[src/rtl/axilite_csr_read_data.sv]
// AXI4-Lite read responder returning data-bus word slices of a flat CSR vector.
// Define AXILITE_CSR_READ_ADDR_BUF_EN to add a one-entry AR buffer for one read per cycle.
module axilite_csr_read_data #(
  parameter int         DATA_SIZE   = 128,
  parameter int         ADDR_SIZE   = 32,
  parameter int         DATA_WIDTH  = 32,
  parameter logic [1:0] RESP_OKAY   = 2'd0,
  parameter logic [1:0] RESP_SLVERR = 2'd2
) (
  input  logic                  clk,
  input  logic                  rst,
  input  logic [DATA_SIZE-1:0]  regs,
  input  logic [ADDR_SIZE-1:0]  araddr,
  input  logic                  arvalid,
  output logic                  arready,
  output logic [DATA_WIDTH-1:0] rdata,
  output logic [1:0]            rresp,
  output logic                  rvalid,
  input  logic                  rready
);

  localparam int AB     = $clog2(DATA_WIDTH / 8);
  localparam int NWORDS = DATA_SIZE / DATA_WIDTH;
  localparam int WI     = (NWORDS > 1) ? $clog2(NWORDS) : 1;
  localparam logic [ADDR_SIZE+2:0] MAX_OFF = (ADDR_SIZE + 3)'(DATA_SIZE - DATA_WIDTH);

  typedef enum logic {IDLE, RESP} state_t;
  state_t state;

  logic [DATA_WIDTH-1:0] words [NWORDS];

  genvar gi;
  generate
    for (gi = 0; gi < NWORDS; gi++) begin : g_words
      assign words[gi] = regs[gi*DATA_WIDTH +: DATA_WIDTH];
    end
  endgenerate

  logic [ADDR_SIZE-1:0]  aligned;
  logic                  in_oor;
  logic [WI-1:0]         in_idx;
  logic [WI-1:0]         load_idx;
  logic                  load_oor;
  logic [DATA_WIDTH-1:0] load_data;
  logic [1:0]            load_resp;
  logic                  ar_hs;
  logic                  r_hs;

  // Bit offset is widened by three bits so huge addresses cannot wrap into range.
  assign aligned = araddr & ~ADDR_SIZE'(DATA_WIDTH / 8 - 1);
  assign in_oor  = ({3'b000, aligned} << 3) > MAX_OFF;
  assign in_idx  = WI'(aligned >> AB);
  assign ar_hs   = arvalid && arready;
  assign r_hs    = rvalid && rready;

`ifdef AXILITE_CSR_READ_ADDR_BUF_EN
  logic          buf_full;
  logic [WI-1:0] buf_idx;
  logic          buf_oor;
`endif

  // A pending buffered address always takes priority over the incoming one.
  always_comb begin
    load_idx = in_idx;
    load_oor = in_oor;
`ifdef AXILITE_CSR_READ_ADDR_BUF_EN
    if (buf_full) begin
      load_idx = buf_idx;
      load_oor = buf_oor;
    end
`endif
    load_data = load_oor ? '0 : words[load_idx];
    load_resp = load_oor ? RESP_SLVERR : RESP_OKAY;
  end

  always_ff @(posedge clk or posedge rst) begin
    if (rst) begin
      state   <= IDLE;
      arready <= 1'b0;
      rvalid  <= 1'b0;
      rdata   <= '0;
      rresp   <= RESP_OKAY;
`ifdef AXILITE_CSR_READ_ADDR_BUF_EN
      buf_full <= 1'b0;
      buf_idx  <= '0;
      buf_oor  <= 1'b0;
`endif
    end else begin
      case (state)
        IDLE: begin
          arready <= 1'b1;
          if (ar_hs) begin
            state  <= RESP;
            rvalid <= 1'b1;
            rdata  <= load_data;
            rresp  <= load_resp;
`ifndef AXILITE_CSR_READ_ADDR_BUF_EN
            arready <= 1'b0;
`endif
          end
        end
        RESP: begin
`ifdef AXILITE_CSR_READ_ADDR_BUF_EN
          if (r_hs) begin
            arready <= 1'b1;
            if (buf_full || ar_hs) begin
              rdata    <= load_data;
              rresp    <= load_resp;
              buf_full <= 1'b0;
            end else begin
              state  <= IDLE;
              rvalid <= 1'b0;
            end
          end else if (ar_hs) begin
            buf_full <= 1'b1;
            buf_idx  <= in_idx;
            buf_oor  <= in_oor;
            arready  <= 1'b0;
          end
`else
          if (r_hs) begin
            state   <= IDLE;
            rvalid  <= 1'b0;
            arready <= 1'b1;
          end
`endif
        end
        default: state <= IDLE;
      endcase
    end
  end

endmodule

[config.mk]
export PLATFORM = asap7
export DESIGN_NAME = axilite_csr_read_data
export DESIGN_NICKNAME = d
export VERILOG_FILES = /design/src/rtl/axilite_csr_read_data.sv
export SDC_FILE = /design/constraint.sdc
export NUM_CORES = 1
export LEC_CHECK = 0
export BUFFER_PORTS_ARGS = -buffer_cell BUFx2_ASAP7_75t_R
export CORE_MARGIN = 0.75
export CORE_UTILIZATION = 42
export CORNER = BC
export DETAILED_ROUTE_END_ITERATION = 7
export PLACE_DENSITY = 0.82
export SLEW_MARGIN = 0
export SYNTH_ARGS = -nofsm -noshare
export SYNTH_HDL_FRONTEND = slang
export SYNTH_SLANG_ARGS = --single-unit
[constraint.sdc]
# times in ps, capacitances in fF
create_clock -name clk -period 160 [get_ports clk]
set_input_delay 40 -clock clk [delete_from_list [all_inputs] [get_ports clk]]
set_output_delay 40 -clock clk [all_outputs]
set_load 1 [all_outputs]
==> results of run 1 <==
flip-flops by register name, summed over array words and instances (netlist names):
register  cells
arready       1
rdata        32
state         1
rvalid        1
rresp         1
cell usage after synthesis, types with 2 or more instances:
library cell	count	area (µm²)
NAND2x1	67	5.861
AO21x1	3	0.2624
OR3x1	35	3.062
OAI22x1	32	4.666
BUFx2	28	2.041
OA211x2	64	7.465
INVx1	103	4.505
BUFx12f	3	0.7873
OR4x1	5	0.5103
DFFASRHQNx1	36	13.65
OR5x1	2	0.2333
OA21x2	2	0.2041
cells in the final DEF (no fill, tap or decap):
cell and count:
OAI22x1 32, DFFASRHQNx1 36, OR3x1 34, BUFx24 2, BUFx12 1, OA211x2 64, OR4x1 5, AND3x1 1
TIEHIx1 36, TIELOx1 1, AO21x1 3, BUFx6f 9, INVx1 103, OR5x1 2, NAND2x1 67, BUFx2 201
OA21x2 2, BUFx3 9, OR3x2 1
worst min-delay path by stage:
| stage | endpoint |
|---|---|
| detailed placement | rdata[15] |
| finish | rvalid |
| global placement | rdata[5] |
| floorplan | rdata[0] |
| CTS | rvalid |
| global route | rvalid |
kinds of logic after synthesis:
logic type / Yosys count / synth area share
flops: 36 / 0.3126
other cells: 2 / 0.002004
simple gates: 110 / 0.2234
buf+inv: 136 / 0.1733
compound gates: 101 / 0.2886
power by group through the flow:
stage                     Sequential, mW  Clock (mW)  Combinational (mW)
final                              0.227       0.196               0.510
after CTS                          0.226       0.199               0.495
after global placement             0.236           0               0.479
after floorplan                    0.235           0               0.337
after detailed placement           0.236           0               0.484
after global routing               0.227       0.210               0.535
worst min-delay path, stage by stage:
cell     delay, ps
BUFx2           11
AO21x1          13
NAND2x1          5
cell type report:
cell class | count | area, µm² | area share
Sequential cell | 36 | 13.65 | 0.2196
Inverter | 103 | 4.505 | 0.07248
Clock buffer | 7 | 0.6707 | 0.01079
Multi-Input combinational cell | 211 | 22.37 | 0.3598
Tap cell | 74 | 2.158 | 0.03472
Tie cell | 37 | 1.618 | 0.02604
Timing Repair Buffer | 215 | 17.19 | 0.2766
layer usage:
layer | wire length (µm) | global-route usage | share of wire
M5 | 92 | 0.04393 | 0.082
M4 | 166 | 0.05029 | 0.15
M3 | 519 | 0.2022 | 0.46
M6 | 0 | 0 | 0
M2 | 347 | 0.1909 | 0.31
M7 | 0 | 0 | 0
metrics by stage:
step / hold WS (ps) / worst slack (ps)
final: 17.97 / -0.2578
after global placement: 38.50 / -27.37
after floorplan: 37.30 / -11.33
after global routing: 16.10 / -4.045
after CTS: 17.19 / 2.287
after detailed placement: 38.56 / -28.38
what timing repair did:
| item | CTS | global route |
|---|---|---|
| hold endpoints to repair | 0 | 0 |
| setup buffers | 1 | 0 |
| pin swaps | 0 | 3 |
| hold buffers | 0 | 0 |
| gates resized for setup | 0 | 4 |
| setup endpoints to repair | 21 | 16 |
| gates cloned | 0 | 2 |
==> impl_metrics.yaml, run 1 <==
outcome:
  status: "complete, but fails checks"
  violations: "setup timing"
cts:
  numCtsBuffers: 5
  cts_tree: "done"
  clk_path_buf_depth: 2
  cts_sinks: 36
  clk_latency_ps: 37
  htreeDepth: 2
  clkSlewWorstSetupHoldPaths_ps: 23
  root_buffer: "BUFx2"
sta:
  worst_slack_ps: -0.2578
  rsz0062_at_grt: "true"
  setup_violations: 1
  period_minus_slack_ps: 160.3
  slew_violations: 0
  fin_crit_sh: 1.002
  final_hold_viol_count: 0
  skew_ps: 3.413
  relSlewSlack: 0.7416
  setup-tns-final_ps: -0.2578
  timing.fmax_mhz: 6240
  worstMarginPinSlew_ps: 82.70
layout:
  fin_util: 0.6129
  nNetsFinal: 773
  fill_cells: 571
  final_cells: 683
  final_area_um2: 62.15
  antenna_cells: 0
  layout-drive-gt1-share: 0.4745
  syn2layout_area_growth_pct: 42.38
flow_run:
  drv_cap: 0
pwr:
  power_frac_comb: 0.547
  irDropWorstVdd_v: 0.01409
  p_leak_nw: 32.92
  internal_power_uw: 561.7
  power.total_uw: 933.0
  power-per-cell-area_nw_per_um2: 15010
  netSwitchingPower_uw: 371.3
  netSwitchingFraction: 0.3979
  clkPwrFrac: 0.210
  power_frac_seq: 0.243
detailed_routing:
  drt_first_pass_iters: 4
  wl_per_cell_um: 1.649
  routed_wl_mm: 1.126
  vias: 4153
  drt_iter0_drc: 68
  via_per_inst: 6.081
  antenna_left: 0
  drcViolationCount: 0
placed_design:
  dpl_cell_area_um2: 61.15
  dp_hpwl_um: 938.2
  placedCellCount: 673
  io_buffer_count: 196
  place.gp.congestion: 0.6020
yosys:
  ys.flop_type: "DFFASRHQNx1"
  ys_seq_area_frac: 0.3126
  synth_cell_type_count: 17
  async_flop_share: 1.000
  yosys_warnings: 1
  ys_ff_latch: 36
  syn_area_um2: 43.65
  syn_inst: 385
  syn_avg_cell_area_um2: 0.1134
floorplanning:
  die_w_um: 11.69
  die_area_um2: 136.8
  start_util: 0.4304
  core_um2: 101.4
  rows: 37
  dieHeight_um: 11.69
  io_pins: 200
setup_path:
  cp_num_buf_inv: 2
  max_stage_delay_ps: 46
  crit_path_end: "rdata[18]"
  critPathArrivalTime_ps: 184
  worst_r2r_path_depth: 5
  crit_path_start_kind: "register"
  critPathTopFamily: "simple AND/OR/NAND/NOR gates"
  cpMaxStageDelayCell: "DFFASRHQNx1"
  worst-path-max-fanout: 7
  cp-end-kind: "register"
  reg2reg_from: "state"
  reg2reg_slack_ps: -0.3
  cp.depth: 5
  reg2reg_to: "rdata[18]"
  path_class: "reg -> reg"
  crit_path_cell_trace: "INVx1 > OR3x2 > BUFx3 > OR3x1 > OAI22x1"
  critPathLaunch: "state"
  critical_path_required_ps: 184
worst_hold_path:
  hp-class: "in -> reg"
  holdPathStages: 3
  min-delay-start: "rready"
global_route:
  grt.total_usage: 0.09922
  grt_pass1_wl_mm: 1.802
  first_global_vias: 4393
  grt_max_degree: 46
  grt_overflow: 0
Note: power is estimated with default switching activity, not from simulation.
==> run 2, diff against run 1 <==
--- a/config.mk
+++ b/config.mk
@@ -11,6 +11,7 @@
 export CORNER = BC
 export DETAILED_ROUTE_END_ITERATION = 7
 export PLACE_DENSITY = 0.82
+export SETUP_SLACK_MARGIN = 20.0
 export SLEW_MARGIN = 0
 export SYNTH_ARGS = -nofsm -noshare
 export SYNTH_HDL_FRONTEND = slang
==> impl_metrics.yaml, run 2 (synthesis results as in run 1) <==
layout:
  syn2layout_area_growth_pct: 51.94
  antenna_cells: 0
  nNetsFinal: 816
  fill_cells: 590
  layout_commonest_cell: "BUFx2"
  layout_common_cells: "BUFx2 (165), INVx1 (103), BUFx3 (82), NAND2x1 (64), OA211x2 (64)"
  regMostFlops: "rdata"
  layout-drive-gt1-share: 0.5138
  largest_register_ffs: 32
flow_run:
  drv_cap: 0
floorplanning:
  io_pins: 200
  core_um2: 101.4
  die_w_um: 11.69
  start_util: 0.4304
  die_area_um2: 136.8
  dieHeight_um: 11.69
  rows: 37
setup_path:
  cp-end-kind: "register"
  critical_path_required_ps: 184
  path_class: "reg -> reg"
  worst-path-max-fanout: 12
  crit_path_start_kind: "register"
  critPathArrivalTime_ps: 187
outcome:
  violations: "setup timing"
  status: "complete, but fails checks"
pwr:
  power_frac_comb: 0.561
  netSwitchingFraction: 0.3992
  irDropWorstVdd_v: 0.01078
  clkPwrFrac: 0.209
  netSwitchingPower_uw: 393.1
  power_frac_seq: 0.230
  power-per-cell-area_nw_per_um2: 14850
  p_leak_nw: 40.07
  internal_power_uw: 591.7
global_route:
  grt_overflow: 0
  grt_max_degree: 37
  grt_pass1_wl_mm: 1.928
  first_global_vias: 4539
  grt.total_usage: 0.1075
placed_design:
  place.gp.congestion: 0.5823
  io_buffer_count: 196
  dp_hpwl_um: 956.8
  place_ws_ps: -27.86
detailed_routing:
  routed_wl_mm: 1.213
  wl_per_cell_um: 1.671
  dr_wl_m3_um: 595
  wl_m4_um: 158
  vias: 4459
  antenna_left: 0
  drt_first_pass_iters: 4
  wl_m2_um: 362
  drt_iter0_drc: 84
  drcViolationCount: 0
  via_per_inst: 6.142
sta:
  period_minus_slack_ps: 162.5
  relSlewSlack: 0.7232
  final_hold_viol_count: 0
  worst_hold_slack_ps: 18.71
  fin_crit_sh: 1.016
  slew_violations: 0
  worstMarginPinSlew_ps: 88.57
  worst_slack_ps: -2.548
  setup_violations: 12
  timing.fmax_mhz: 6152
  rsz0062_at_grt: "true"
  skew_ps: 3.494
  setup-tns-final_ps: -15.33
cts:
  root_buffer: "BUFx2"
  cts_sinks: 36
  clk_path_buf_depth: 2
  clkSlewWorstSetupHoldPaths_ps: 24
  numCtsBuffers: 5
  htreeDepth: 2
  clk_latency_ps: 38
  hold_buffers: 0
  cts_tree: "done"
worst_hold_path:
  hp-class: "in -> reg"
## run 2: cell count changes in the layout (fill, tap and decap cells not counted), sizes merged
cell	delta
BUF	+43
## run 2: worst max-delay path: stages (launching register included)
cell	delay, ps
DFFASRHQNx1	46
INVx1	11
OR3x2	31
BUFx6f	18
OR3x1	25
OAI22x1	12
## run 2: layout make-up
class	instances	area [µm²]	share of cell area
Multi-Input combinational cell	211	22.54	0.3399
Timing Repair Buffer	258	21.14	0.3188
Sequential cell	36	13.65	0.2058
Inverter	103	4.505	0.06793
Tap cell	74	2.158	0.03253
Tie cell	37	1.618	0.02440
Clock buffer	7	0.7144	0.01077
## run 2: final timing paths
| kind | from | to | slack [ps] | cells after the start |
|---|---|---|---|---|
| worst max-delay path | state | rdata[6] | -3 | 5 |
| worst min-delay path | rready | rvalid | 19 | 3 |
| worst max register to register | state | rdata[6] | -3 | 5 |
| worst min register to register | rvalid | rvalid | 48 | 2 |
| max in group asynchronous | rst | rdata[30] | 110 | 3 |
| min in group asynchronous | rst | rvalid | 23 | 3 |
## run 2: layer usage
metal  up-vias  GRT usage  part of all wire
M7           -          0                 0
M4         118    0.04941              0.13
M3         372     0.2215              0.49
M5           0    0.04454             0.080
M2        2208     0.2109              0.30
M1        1761          -                 -
M6           0          0                 0
## run 2: timing repair
item                       4_1_cts  5_1_grt
gates cloned                     2        0
pin swaps                        0        7
gates resized for setup         44        6
setup buffers                   33        7
setup endpoints to repair       68       71
## run 2: per-stage QoR
step | cells | instance area, µm² | power (mW) | utilization
5_1_grt | 726 | 66.32 | 1.020 | 0.6540
4_1_cts | 719 | 65.45 | 0.9513 | 0.6453
3_3_place_gp | 677 | 60.97 | 0.7058 | 0.6012
6_report | 726 | 66.32 | 0.9849 | 0.6540
2_1_floorplan | 420 | 45.34 | 0.5754 | -
3_5_place_dp | 677 | 60.97 | 0.7117 | 0.6012
## run 2: power groups by stage
stage	Sequential (mW)	Clock (mW)	Combinational [mW]
2_1_floorplan	0.235	0	0.340
3_3_place_gp	0.235	0	0.470
3_5_place_dp	0.236	0	0.476
4_1_cts	0.226	0.207	0.518
5_1_grt	0.228	0.217	0.575
6_report	0.226	0.205	0.553
==> run 3, diff against run 2 <==
--- a/config.mk
+++ b/config.mk
@@ -11,6 +11,7 @@
 export CORNER = BC
 export DETAILED_ROUTE_END_ITERATION = 7
 export PLACE_DENSITY = 0.82
+export REMOVE_ABC_BUFFERS = 1
 export SETUP_SLACK_MARGIN = 20.0
 export SLEW_MARGIN = 0
 export SYNTH_ARGS = -nofsm -noshare
==> impl_metrics.yaml, run 3 (synthesis results as in run 1) <==
sta:
  slew_violations: 0
  relSlewSlack: 0.7448
  period_minus_slack_ps: 157.1
  fin_crit_sh: 0.9822
  final_hold_viol_count: 0
  setup_violations: 0
  skew_ps: 2.282
  rsz0062_at_grt: "true"
  timing.fmax_mhz: 6363
  worstMarginPinSlew_ps: 81.66
  setup-tns-final_ps: 0
floorplanning:
  core_um2: 101.4
  die_area_um2: 136.8
  dieHeight_um: 11.69
  io_pins: 200
  start_util: 0.4304
  die_w_um: 11.69
  rows: 37
placed_design:
  place.gp.congestion: 0.5644
  placedCellCount: 677
  io_buffer_count: 196
  dp_hpwl_um: 903
pwr:
  netSwitchingPower_uw: 374.2
  power_frac_seq: 0.245
  power-per-cell-area_nw_per_um2: 14080
  power_frac_comb: 0.548
  irDropWorstVdd_v: 0.01250
  clkPwrFrac: 0.208
  netSwitchingFraction: 0.4040
  p_leak_nw: 39.64
  internal_power_uw: 551.9
outcome:
  status: "completed"
global_route:
  grt_pass1_wl_mm: 1.841
  first_global_vias: 4564
  grt_max_degree: 37
  grt.total_usage: 0.09988
  grt_overflow: 0
layout:
  largest_register_ffs: 32
  layout-drive-gt1-share: 0.5069
  nNetsFinal: 814
  final_cells: 725
  regMostFlops: "rdata"
  syn2layout_area_growth_pct: 50.70
  layout_commonest_cell: "BUFx2"
  layout_common_cells: "BUFx2 (167), INVx1 (103), BUFx3 (83), NAND2x1 (67), OA211x2 (64)"
  antenna_cells: 0
detailed_routing:
  antenna_left: 0
  drt_iter0_drc: 104
  via_per_inst: 6.102
  drt_first_pass_iters: 3
  wl_per_cell_um: 1.542
  drcViolationCount: 0
  vias: 4424
  routed_wl_mm: 1.118
worst_hold_path:
  hp-class: "in -> reg"
cts:
  root_buffer: "BUFx2"
  numCtsBuffers: 5
  clkSlewWorstSetupHoldPaths_ps: 22
  cts_tree: "done"
  clk_path_buf_depth: 2
  hold_buffers: 0
  clk_latency_ps: 37
  cts_sinks: 36
  htreeDepth: 2
setup_path:
  path_class: "reg -> reg"
  critical_path_required_ps: 184
  crit_path_start_kind: "register"
  critPathArrivalTime_ps: 181
  worst-path-max-fanout: 18
  cp-end-kind: "register"
flow_run:
  drv_cap: 0
run 3: changes by cell type in the layout (fill, tap and decap cells not counted), sizes merged:
cell	before	now
BUF	265	264
run 3: layout make-up:
class,count,area [µm²]
clock buffers,8,0.6853
fillers,529,35.63
inverters,103,4.505
multi-input cells,211,22.35
flip-flops and latches,36,13.65
well taps,74,2.158
tie cells,37,1.618
repair buffers,256,20.82
run 3: per-layer routing:
| metal | wire length, µm | track usage |
|---|---|---|
| M7 | 0 | 0 |
| M6 | 0 | 0 |
| M5 | 83 | 0.04027 |
| M4 | 152 | 0.04000 |
| M3 | 530 | 0.2064 |
| M2 | 351 | 0.2021 |
run 3: metrics by stage:
stage / hold slack (ps) / area (µm²) / utilization / setup WS [ps] / power [mW]
after floorplan: 37.30 / 42.12 / - / -89.17 / 0.5202
after detailed placement: 38.49 / 61.09 / 0.6024 / -32.42 / 0.7289
after CTS: 17.38 / 65.17 / 0.6426 / 4.742 / 0.9285
after global placement: 38.42 / 61.09 / 0.6024 / -31.22 / 0.7227
after global routing: 16.91 / 65.79 / 0.6486 / -3.148 / 0.9648
final: 18.56 / 65.79 / 0.6486 / 2.853 / 0.9261
run 3: power groups by stage:
| stage | Combinational [mW] | Sequential (mW) | Clock, mW |
|---|---|---|---|
| finish | 0.507 | 0.227 | 0.192 |
| global route | 0.531 | 0.228 | 0.206 |
| CTS | 0.507 | 0.226 | 0.195 |
| detailed placement | 0.495 | 0.234 | 0 |
| global placement | 0.490 | 0.233 | 0 |
| floorplan | 0.285 | 0.235 | 0 |
run 3: critical path, cell delays in order (launching register included):
cell and delay (ps):
DFFASRHQNx1 46, INVx1 10, OR3x1 27, BUFx6f 21, OR3x1 25, OAI22x1 12
run 3: repair_timing:
item	in CTS	in global routing
endpoints found under the setup margin	71	71
setup buffers	33	7
gates cloned	0	0
gates resized for setup	35	0
run 3: worst paths after layout:
path | slack, ps | end | cells past startpoint | from
max | 3 | rdata[28] | 5 | state
min | 19 | rvalid | 3 | rready
max reg2reg | 3 | rdata[28] | 5 | state
min reg2reg | 39 | rdata[0] | 1 | rdata[0]
max in group asynchronous | 113 | rdata[13] | 3 | rst
min in group asynchronous | 28 | rdata[15] | 3 | rst
